`config.mk`:
```
export PLATFORM = asap7
export DESIGN_NAME = tt_6502_bus_seq
export DESIGN_NICKNAME = d
export VERILOG_FILES = /design/src/rtl/tt_6502_bus_seq.sv
export SDC_FILE = /design/constraint.sdc
export NUM_CORES = 1
export LEC_CHECK = 0
export BUFFER_PORTS_ARGS = -buffer_cell BUFx2_ASAP7_75t_R
export CELL_PAD_IN_SITES_DETAIL_PLACEMENT = 0
export CELL_PAD_IN_SITES_GLOBAL_PLACEMENT = 2
export CORE_UTILIZATION = 35
export CORNER = TC
export CTS_CLUSTER_DIAMETER = 50
export DETAILED_ROUTE_END_ITERATION = 6
export PLACE_DENSITY = 0.83
export SYNTH_ARGS = -nofsm -noshare
export SYNTH_HDL_FRONTEND = slang
export SYNTH_SLANG_ARGS = --single-unit
```
`constraint.sdc`:
```
# times in ps, capacitances in fF
create_clock -name clk -period 671 [get_ports clk]
set_input_delay 33.55 -clock clk [delete_from_list [all_inputs] [get_ports clk]]
set_output_delay 33.55 -clock clk [all_outputs]
set_load 2 [all_outputs]
```
`src/rtl/tt_6502_bus_seq.sv`:
```
// tt_6502_bus_seq: sequences 6502 accesses over one shared 8-bit bus.
// Phases are address low, address high, then data. Debug beats CPU.
module tt_6502_bus_seq #(
  parameter int unsigned WAIT_CYCLES = 1
) (
  input  logic        clk,
  input  logic        rst_n,
  input  logic        ena,
  input  logic        cpu_req,
  input  logic [15:0] cpu_addr,
  input  logic        cpu_we,
  input  logic [7:0]  cpu_wdata,
  output logic        cpu_ack,
  input  logic        dbg_req,
  input  logic [15:0] dbg_addr,
  input  logic        dbg_we,
  input  logic [7:0]  dbg_wdata,
  output logic        dbg_ack,
  output logic [7:0]  rd_data,
  output logic        busy,
  output logic [7:0]  bus_out,
  output logic        bus_oe,
  input  logic [7:0]  bus_in,
  output logic        bus_ale_lo,
  output logic        bus_ale_hi,
  output logic        bus_rw,
  output logic        bus_strobe
);

  typedef enum logic [2:0] {
    S_IDLE,
    S_ALO,
    S_AHI,
    S_TURN,
    S_RD,
    S_WR,
    S_DONE
  } state_e;

  localparam bit NO_WAIT = (WAIT_CYCLES == 0);
  localparam logic [3:0] WAIT_LD =
    NO_WAIT ? 4'd0 : 4'(WAIT_CYCLES - 1);

  state_e      state_q, state_d;
  logic [15:0] addr_q, addr_d;
  logic        we_q, we_d;
  logic [7:0]  wdata_q, wdata_d;
  logic        src_q, src_d;
  logic [3:0]  cnt_q, cnt_d;
  logic [7:0]  rd_q, rd_d;

  // State, latched request and read byte; reset kills the bus at once.
  always_ff @(posedge clk or negedge rst_n) begin
    if (!rst_n) begin
      state_q <= S_IDLE;
      addr_q  <= '0;
      we_q    <= 1'b0;
      wdata_q <= '0;
      src_q   <= 1'b0;
      cnt_q   <= '0;
      rd_q    <= '0;
    end else begin
      state_q <= state_d;
      addr_q  <= addr_d;
      we_q    <= we_d;
      wdata_q <= wdata_d;
      src_q   <= src_d;
      cnt_q   <= cnt_d;
      rd_q    <= rd_d;
    end
  end

  // Next-state and phase outputs; src=1 marks a debug transaction.
  always_comb begin
    state_d    = state_q;
    addr_d     = addr_q;
    we_d       = we_q;
    wdata_d    = wdata_q;
    src_d      = src_q;
    cnt_d      = cnt_q;
    rd_d       = rd_q;
    cpu_ack    = 1'b0;
    dbg_ack    = 1'b0;
    bus_out    = 8'h00;
    bus_oe     = 1'b0;
    bus_ale_lo = 1'b0;
    bus_ale_hi = 1'b0;
    bus_rw     = 1'b1;
    bus_strobe = 1'b0;
    busy       = (state_q != S_IDLE);
    unique case (state_q)
      S_IDLE: begin
        if (ena && (dbg_req || cpu_req)) begin
          state_d = S_ALO;
          src_d   = dbg_req;
          addr_d  = dbg_req ? dbg_addr : cpu_addr;
          we_d    = dbg_req ? dbg_we : cpu_we;
          wdata_d = dbg_req ? dbg_wdata : cpu_wdata;
        end
      end
      S_ALO: begin
        bus_out    = addr_q[7:0];
        bus_oe     = 1'b1;
        bus_ale_lo = 1'b1;
        state_d    = S_AHI;
      end
      S_AHI: begin
        bus_out    = addr_q[15:8];
        bus_oe     = 1'b1;
        bus_ale_hi = 1'b1;
        if (we_q) begin
          state_d = S_WR;
        end else if (NO_WAIT) begin
          state_d = S_RD;
        end else begin
          state_d = S_TURN;
          cnt_d   = WAIT_LD;
        end
      end
      S_TURN: begin
        bus_strobe = 1'b1;
        if (cnt_q == 4'd0) begin
          state_d = S_RD;
        end else begin
          cnt_d = cnt_q - 4'd1;
        end
      end
      S_RD: begin
        bus_strobe = 1'b1;
        rd_d       = bus_in;
        state_d    = S_DONE;
      end
      S_WR: begin
        bus_out    = wdata_q;
        bus_oe     = 1'b1;
        bus_rw     = 1'b0;
        bus_strobe = 1'b1;
        state_d    = S_DONE;
      end
      S_DONE: begin
        cpu_ack = !src_q;
        dbg_ack = src_q;
        state_d = S_IDLE;
      end
      default: state_d = S_IDLE;
    endcase
  end

  assign rd_data = rd_q;

endmodule

```
; Yosys cells after proc, flatten, opt, wreduce, memory -nomap -nowiden
; Cells that the tools add are included.
[op_classes]
n_addsub = 1
n_eq_ne = 10
mux = 18
reduce_logical = 13
[ops]
columns = operator, count
row1 = case mux 8 bit (3 select lines), 1
row2 = two-way mux 16 bit, 1
row3 = case mux 3 bit (5 select lines), 1
row4 = == test 3 bit (second input constant), 3
row5 = two-way mux 3 bit, 3
row6 = two-way mux 1 bit, 8
row7 = two-way mux 4 bit, 2
row8 = two-way mux 8 bit, 1
row9 = inequality test 2 bit (second input constant), 4
row10 = case mux 4 bit (2 select lines), 1
row11 = == test 3 x 2 -> 1 bit (second input constant), 2
row12 = OR reduction 3 bit, 2
row13 = logical NOT 4 bit, 1
row14 = AND reduction 2 bit, 2
row15 = subtractor 4 x 1 -> 4 bit (second input constant), 1
row16 = == test 3 x 1 -> 1 bit (second input constant), 1
row17 = logical NOT 3 bit, 1
row18 = AND reduction 3 bit, 1
row19 = nonzero test 3 bit, 1
row20 = nonzero test 2 bit, 1
row21 = OR reduction 2 bit, 1
row22 = logical AND 1 bit, 1
row23 = logical NOT 1 bit, 1
row24 = logical OR 1 bit, 1
[word_totals]
reg_bits = 41
in_bits = 63
out_inout_bits = 24
word_cells = 49

; Depth between registers and ports, before layout
; Gate-level depths: netlist of the first run.
[logic_depth]
word_depth = 4
ltp_mapped = 7
mapped_depth_nobuf = 4

; Least setup slack after synthesis of the first run
; Ideal clock, no wire load.
[synth_path]
kind = register to register
start = reg state_q[0]
end = reg we_q
setup_time_ps = 24.6
arrival_ps = 196.8
t_required_ps = 646.4
setup_slack_ps = 449.5
path_stages_with_launch = 7
path_buffers = 2
synth_period_minus_slack_ps = 221.5
cell_sequence = DFFASRHQNx1 -> BUFx4f -> AND3x2 -> AND2x4 -> BUFx6f -> OA211x2 -> AOI21x1
[synth_via]
elab_chain_len = 2
[synth_lines]
columns = element, line
row1 = "start, declared", 44  ; state_e state_q, state_d;
row2 = "start signal, assigned", 63  ; state_q <= state_d;
row3 = logical NOT 3 bit, 91  ; unique case (state_q)
row4 = AND reduction 2 bit (no line), --
row5 = "end signal, assigned", 65  ; we_q <= we_d;
row6 = "end, declared", 46  ; logic we_q, we_d;
; Every way passes these cells.
; A chain may end at the register's enable or synchronous reset.

; Worst setup path in the final report of the first run
[layout_path]
start = reg state_q[2]
end = out bus_strobe
[layout_via]
elab_chain_len = 3
word_cells_on_any_way = 5
classes_between = eq/ne (3) / mux (1) / reduce/logical (1)
[layout_lines]
columns = element, line
row1 = == test 3 x 2 -> 1 bit / == test 3 bit (equally long branches), 91
row2 = OR reduction 3 bit (no line) *, --
row3 = two-way mux 1 bit *, 91
row4 = "end, declared", 27  ; output logic bus_strobe
; Mark *: on every way between the ends. The rest lies on a longest branch, timed or not.

==> results of run 1 <==
## cell families after synthesis
group	share of synthesized area (%)
flip-flops	43.6
AO/OA/AOI/OAI	24.8
AND/OR/NAND/NOR	20.3
buffers and inverters	11.1
other	0.123
## final cells by class
cell class	count	area (µm²)	area share, %
clock buffer	8	0.846	1.86
inverter	48	2.13	4.68
multi-input combinational	159	16.1	35.4
sequential	41	15.5	34.2
tap	74	2.16	4.74
tie	41	1.79	3.94
timing repair buffer	95	6.94	15.3
## worst max-delay path: cells and delay by family, from the launching register on
| family | cells | cell delay [ps] |
|---|---|---|
| and+or+nand+nor | 2 | 63 |
| DFF | 1 | 135 |
| buffers and inverters | 2 | 86 |
## timing repair
item / 4_1_cts / 5_1_grt
setup endpoints to repair: 0 / 0
resized for setup: 0 / 0
hold endpoints to repair: 8 / 0
hold buffers: 8 / 0
## how the worst max path moves through the flow
stage,startpoint,endpoint,cells past startpoint
after floorplan,state_q[0],we_q,6
after global placement,state_q[2],rd_data[7],4
after detailed placement,state_q[2],rd_data[3],3
after CTS,state_q[2],bus_strobe,4
after global routing,state_q[2],bus_strobe,4
final,state_q[2],bus_strobe,4
## Yosys cell counts (5+ instances only)
cell type / count
NOR2x1: 9
NAND2x1: 46
OA211x2: 25
AO32x1: 8
AO21x1: 13
INVx1: 46
AOI21x1: 25
AND3x1: 6
DFFASRHQNx1: 41
BUFx6f: 5
BUFx2: 7
## state kept, by name, summed over array words and instances, names as in the netlist
signal,cells
wdata_q,8
addr_q,16
cnt_q,4
we_q,1
state_q,3
src_q,1
rd_data,8
## through the flow
stage	power (µW)	instance area (µm²)
after detailed placement	320	44.1
final	360	45.5
after CTS	363	45.5
after global placement	318	44.1
after floorplan	283	37.4
after global routing	376	45.5
## per-layer routing
metal	up-vias	global-route usage [%]	wire length, µm
M1	1086	-	-
M5	0	2.18	37
M7	-	0	0
M2	1438	14.4	291
M6	0	0	0
M4	45	2.97	70
M3	146	12.1	341
## placed cells by master (no fill, tap or decap)
cell type and n:
NAND2x1 46, AOI211x1 1, AO32x1 8, OAI21x1 4
NOR3x1 1, AND2x2 3, BUFx2 100, AOI21x1 25
AND4x1 4, NOR2x1 9, BUFx10 2, OR2x2 3
OA211x2 25, INVx2 2, AND3x1 6, AND2x4 1
BUFx3 1, OR3x1 4, DFFASRHQNx1 41, AND3x2 1
AO21x1 13, OR4x1 1, TIEHIx1 41, OA21x2 3
INVx1 46, OR5x1 1
## power by group through the flow
stage | Clock [µW] | Combinational [µW] | Sequential (µW)
after floorplan | 0 | 141 | 141
after global placement | 0 | 164 | 154
after detailed placement | 0 | 165 | 155
after CTS | 45.2 | 166 | 152
after global routing | 47.0 | 175 | 154
final | 44.4 | 164 | 151
==> results.md, run 1 <==
- Total GRT Usage: 6.42%
- Place WS: around 330 ps
- Die Y: 12.1 µm
- Max Transition Viols Final: 0
- TritonCTS Buffers: 5
- Cells after DPL: between 400 and 500
- Worst Hold Slack: 7.20 ps
- Power Density: 7910 mW/mm²
- Worst Path Max Fanout: 19
- Seq cells post-synth: 41
- Largest net degree at the start of global routing: 53
- Root Driver: BUFx2
- Layout cell share with drive strength beyond 1: 36.0%
- Post-layout worst setup margin: approximately 290 ps
- Highest-delay cell along the critical path: DFFASRHQNx1
- Worst Skew: approximately 5.2 ps
- Period minus WS final: 377 ps
- Post-Route WL: roughly 740 µm
- Sequential share of power: 42.0%
- Worst path cell trace: INVx2, AND2x2, OR2x2, BUFx2
- Initial Util: 35.5%
- Max clock buf depth: 2
- Post-route setup TNS: 0 ps
- Share of the synthesized area in the top cell type: 43.6%
- Psw: approximately 140 µW
- Starting DRC count in detailed routing: 48
- Status: complete, no violations
- Pint: 217 µW
- Final setup vio count: 0
- Max Cap Violations: 0
- Crit path launch type: flip-flop
- Sw Ratio: 39.8%
- Final Hold Viols: 0
- Worst vdd ir: 2.53 mV
- Area grow syn2layout: 27.7%
- Ant diodes: 0
- Mapped cell area: approximately 36 µm²
- Post-route DRC violation count: 0
- # fillers: 593
- Crit-path max cell delay: 135 ps
- I/O Buffers: 86
- Hold WC Path Type: in2async
- Worst-margin pin slew: about 270 ps
- Die ar.: 146 µm²
- RR Endpoint: rd_data[3]
- CP Capture Type: primary output
- Clk Latency, worst-skew pair: 54 ps
- Routed WL per cell: 1.59 µm
- DRT antenna net count: 0
- Core Area: 100 µm²
- Maximum clock rate: approximately 2700 MHz
- Gate power share: 45.7%
- Row cnt: 37
- Register area share after synthesis: 43.6%
- First-pass GRT wire length: 1.23 mm
- Remaining Overflow, GRT: 0
- Crit path DAT: 344 ps
- RSZ-0062 raised after global routing: no
- WS Path Type: reg2out
- # IOs: 87
- Worst-path clk slew: 38 ps
- Clk pwr share: about an eighth
- Top FF cell, synth: DFFASRHQNx1
- Synth warnings: 1
- Worst Path Required: 637 ps
- Synth top area cells: DFFASRHQNx1, NAND2x1, AOI21x1
- Vias per inst: 5.83
- CTS tree: done
- R2R setup slack: 323 ps
- FFs w/ async S/R, synth: 100%
- Detailed Place HPWL: between 500 and 600 µm
- Normalized max-slew margin: roughly 15%
- Routability cong.: 0.523
- Yosys top cell by area: DFFASRHQNx1
- Synth cell types: 27
- Worst r2r src: state_q[2]
- H-Tree Level Count: 2
- Final Util: about 45%
- Post-CTS Setup Bufs: 0
- Post-synthesis cell count: 267
- Final Cycle Share: 56.2%
- Die Width: 12.1 µm
- Leakage: 0.0311 µW
- DR vias: 2715
- Clock sink count: 41
- R2R depth: 4
- Vias in the first global route: 2704
- # nets final: approximately 450
- Layout Cells excl Fill: 466
- Syn Area/Cell: ~0.13 µm²
- TritonRoute pass-1 iters: 3
No activity file was read; power rests on OpenSTA's default activity.
==> run 2: changes to the inputs <==
CORE_UTILIZATION = 33   (was 35)
PLACE_DENSITY = 0.79   (was 0.83)
clock period = 369 ps   (was 671 ps; I/O delays follow)
==> run 2 against run 1 <==
Compared with the run above: design area is 10% higher; sequential share of layout area is 3.2 points lower; routed wire length is 6.4% higher; clock power rose by 64%; non-clock buffer count increased by 65; critical endpoint is now bus_out[3]; sequential power is 77% higher; highest routed layer unchanged; clock skew up 0.51 ps; worst hold slack got worse by 2.0 ps; cell count rose by 14%; first-iteration DRC count is 2.1% lower.
==> results.md, run 2 (synthesized netlist as in run 1, its figures left out) <==
- Critical Path Stages: 4
- Largest net degree at the start of global routing: 52
- Routed WL per cell: 1.48 µm
- Max clock buf depth: 2
- Worst-margin pin slew: 180 ps
- Worst r2r src: state_q[0]
- Post-route setup TNS: 0 ps
- Clk Latency, worst-skew pair: 56 ps
- H-Tree Level Count: 2
- Final Hold Viols: 0
- I/O Buffers: 86
- CP Capture Type: primary output
- Max Transition Viols Final: 0
- Worst Setup SP: state_q[1]
- DR vias: between 2k and 3k
- Initial Util: ~34%
- Final setup vio count: 0
- Final Cycle Share: around 90%
- WP buf/inv: 2
- Clock sink count: 41
- Die Width: 12.4 µm
- # IOs: 87
- Crit-path max cell delay: 93 ps
- Hold WC Path Type: in2async
- Crit path launch type: flip-flop
- First-pass GRT wire length: 1.31 mm
- RR Endpoint: addr_q[13]
- Post-route DRC violation count: 0
- Power Density: 13400 mW/mm²
- Largest register FFs: 16
- R2R setup slack: slightly below 90 ps
- Area grow syn2layout: 41.0%
- TritonCTS Buffers: 5
- Top reg by flops: addr_q
- Maximum clock rate: 3000 MHz
- R2R depth: 4
- Post-Route WL: roughly 800 µm
- Period minus WS final: 333 ps
- Worst-path clk slew: 41 ps
- Row cnt: 38
- Final Util: 47.5%
- CTS tree: done
- Commonest non-fill, non-tap cell in the layout: BUFx2
- Root Driver: BUFx2
- Remaining Overflow, GRT: 0
- Detailed Place HPWL: 588 µm
- WS Path Type: reg2out
- Vias in the first global route: 3069
- Worst setup path endpoint: bus_out[3]
- Max Cap Violations: 0
- Worst Path Required: between 300 and 400 ps
- DRT antenna net count: 0
- Die Y: around 12 µm
- Core Area: 106 µm²
- Vias per inst: 5.62
- Worst Skew: 5.70 ps
- Highest-delay cell along the critical path: DFFASRHQNx1
- Leakage: around 0.037 µW
- Total GRT Usage: under 10%
- Largest delay share family, worst path: flip-flops
- Most frequent cells in the layout: BUFx2, INVx1, NAND2x1, DFFASRHQNx1, TIEHIx1
- Routability cong.: between 0.5 and 0.6
- Crit path DAT: 315 ps
- Worst Path Max Fanout: 10
- # nets final: 519
- Post-CTS Setup Bufs: 0
- TritonRoute pass-1 iters: 2
- Worst vdd ir: 4.21 mV
- Starting DRC count in detailed routing: 47
- PostCTS Resize Cnt: 0
- Status: complete, no violations
- Normalized max-slew margin: 43.9%
- Ant diodes: 0
- RSZ-0062 raised after global routing: no
- Die ar.: 154 µm²
- Layout cell share with drive strength beyond 1: 45.1%
- Worst path cell trace: INVx1, AND3x1, AO32x1, BUFx2
[run 2: layout make-up]
class | instances | area (µm²)
Clock inverter | 2 | 0.146
Clock buffer | 6 | 0.569
Tie cell | 41 | 1.79
Fill cell | 646 | 55.6
Multi-Input combinational cell | 159 | 16.1
Tap cell | 76 | 2.22
Inverter | 48 | 2.13
Sequential cell | 41 | 15.5
Timing Repair Buffer | 160 | 11.7
[run 2: worst min-delay path by stage]
stage	depth (start not counted)	slack, ps	end	startpoint
5_1_grt	3	0.3	state_q[0]	dbg_req
6_report	2	5	rd_data[7]	rst_n
3_5_place_dp	2	43	rd_data[7]	bus_in[7]
3_3_place_gp	2	43	rd_data[1]	bus_in[1]
2_1_floorplan	0	-3	addr_q[0]	rst_n
4_1_cts	3	1	state_q[0]	cpu_req
[run 2: timing repair]
item,in CTS,in global routing
hold buffers,68,1
setup endpoints to repair,0,0
hold endpoints to repair,75,1
[run 2: per-layer routing]
metal / share of wire, % / wire length (µm) / track usage (%)
M7: 0 / 0 / 0
M2: 36 / 284 / 13.3
M3: 49 / 385 / 13.7
M4: 9.8 / 77 / 3.16
M6: 0 / 0 / 0
M5: 5.2 / 41 / 2.15
[run 2: stage by stage]
stage / instances / hold WS (ps) / power, µW / instance area [µm²] / setup slack (ps)
after global placement: 456 / 43.3 / 585 / 44.5 / 97.8
after CTS: 532 / 1.24 / 677 / 50.2 / 34.0
after floorplan: 307 / -2.71 / 514 / 37.4 / 148
final: 533 / 5.23 / 671 / 50.2 / 35.8
after global routing: 533 / 0.304 / 702 / 50.2 / 18.8
after detailed placement: 456 / 43.4 / 588 / 44.5 / 93.6
[run 2: worst reg2reg max path: cells and delay by family (launching register included)]
| family | cells | stage delay [ps] |
|---|---|---|
| DFF | 1 | 97 |
| buffers and inverters | 1 | 55 |
| AOI/OAI and AO/OA | 1 | 22 |
| and+or+nand+nor | 2 | 86 |
[run 2: power by group]
part | internal [µW] | total, µW | leakage (µW) | switching (µW)
registers | 210 | 268 | 0.00733 | 57.3
clock network | 27.4 | 72.6 | 0.000801 | 45.2
logic | 163 | 330 | 0.0287 | 167
==> run 3: changes to the inputs <==
SETUP_SLACK_MARGIN = 50.0   (was unset)
==> run 3 against run 2 <==
Compared with the run above: sequential share of layout area decreased by 0.17 points; critical path depth unchanged; worst hold slack got worse by 0.37 ps; critical endpoint is now bus_out[2]; count of clock-buffer cells in the layout unchanged; largest power group unchanged; clock power about the same.
==> results.md, run 3 (synthesized netlist as in run 1, its figures left out) <==
- Status: complete, no violations
- Hold WC Path Type: in2async
- Most frequent cells in the layout: BUFx2, INVx1, NAND2x1, DFFASRHQNx1, TIEHIx1
- # nets final: 522
- Worst Skew: 5.57 ps
- Die Y: approximately 12 µm
- Routability cong.: 0.515
- Clock sink count: 41
- Remaining Overflow, GRT: 0
- Worst vdd ir: 4.21 mV
- First-pass GRT wire length: 1.31 mm
- Largest register FFs: 16
- Post-route DRC violation count: 0
- TritonRoute pass-1 iters: 3
- Starting DRC count in detailed routing: 40
- Max Transition Viols Final: 0
- TritonCTS Buffers: 5
- Die ar.: 154 µm²
- Final Hold Viols: 0
- Worst Path Required: 351 ps
- Power, Total: 679 µW
- WS Path Type: reg2out
- Final Cycle Share: 82.8%
- Leakage: approximately 0.037 µW
- Largest net degree at the start of global routing: 52
- Crit path DAT: 287 ps
- DR vias: 2995
- Root Driver: BUFx2
- Worst Path Max Fanout: 10
- Max Cap Violations: 0
- Worst Hold Slack: 4.86 ps
- I/O Buffers: 86
- Initial Util: between 30% and 40%
- Core Area: 106 µm²
- Layout cell share with drive strength beyond 1: 45.7%
- Top reg by flops: addr_q
- Final setup vio count: 0
- Ant diodes: 0
- Maximum clock rate: ~3300 MHz
- Commonest non-fill, non-tap cell in the layout: BUFx2
- Worst-margin pin slew: 181 ps
- Vias in the first global route: a little over 3k
- Area grow syn2layout: 41.7%
- # IOs: 87
- Final Util: 47.7%
- Worst-path clk slew: just over 40 ps
- Post-Route WL: 792 µm
- Crit path launch type: flip-flop
- DRT antenna net count: 0
- Power Density: 13400 mW/mm²
- CP Capture Type: primary output
- Clk Latency, worst-skew pair: 56 ps
- Period minus WS final: 306 ps
- Routed WL per cell: 1.48 µm
- Detailed Place HPWL: 588 µm
- Row cnt: 38
- Post-route setup TNS: 0 ps
- Die Width: 12.4 µm
- Vias per inst: 5.59
- Max clock buf depth: 2
- Normalized max-slew margin: 43.5%
- H-Tree Level Count: 2
- RSZ-0062 raised after global routing: no
- Total GRT Usage: about 6.6%
- CTS tree: done
run 3: per-layer routing:
metal | part of all wire, % | global-route usage (%) | up-vias | wire, µm
M1 | - | - | 1222 | -
M2 | 36 | 13.3 | 1582 | 287
M3 | 49 | 13.8 | 144 | 388
M4 | 9.3 | 3.16 | 47 | 74
M5 | 5.2 | 2.15 | 0 | 41
M6 | 0 | 0 | 0 | 0
M7 | 0 | 0 | - | 0
run 3: cell type report:
type                    instances  area, µm²
fillers                       649       55.3
repair buffers                163       12.0
inverters                      48       2.13
clock buffers                   6      0.569
multi-input cells             159       16.1
flip-flops and latches         41       15.5
well taps                      76       2.22
clock inverters                 2      0.146
tie cells                      41       1.79
run 3: through the flow:
step	worst slack, ps	instances	instance area (µm²)
global placement	97.8	456	44.5
finish	63.3	536	50.5
global route	50.3	536	50.5
floorplan	148	307	37.4
detailed placement	93.6	456	44.5
CTS	53.6	535	50.4
run 3: path summary, 6_finish.rpt:
| path | start | to | slack [ps] | cells past startpoint |
|---|---|---|---|---|
| max in group asynchronous | rst_n | wdata_q[0] | 323 | 2 |
| max reg2reg | state_q[2] | addr_q[13] | 73 | 6 |
| min reg2reg | addr_q[15] | addr_q[15] | 55 | 1 |
| min in group clk | dbg_req | state_q[0] | 5 | 3 |
| min | rst_n | rd_data[7] | 5 | 2 |
| max | state_q[0] | bus_out[2] | 63 | 4 |
run 3: where the power goes:
group	internal, µW	switching [µW]	leakage [µW]
clock	27.4	45.2	0.000801
combinational	169	173	0.0291
sequential	210	53.7	0.00733
run 3: worst max-delay path, cell delays in order, from the launching register on:
cell,delay (ps)
DFFASRHQNx1,98
INVx2,35
AND2x2,40
AO32x1,33
BUFx2,23
run 3: repair_timing:
action | in CTS | in global routing
endpoints found under the hold margin | 75 | 1
gates resized for setup | 0 | 1
setup buffers | 3 | 0
hold buffers | 68 | 1
endpoints found under the setup margin | 9 | 8
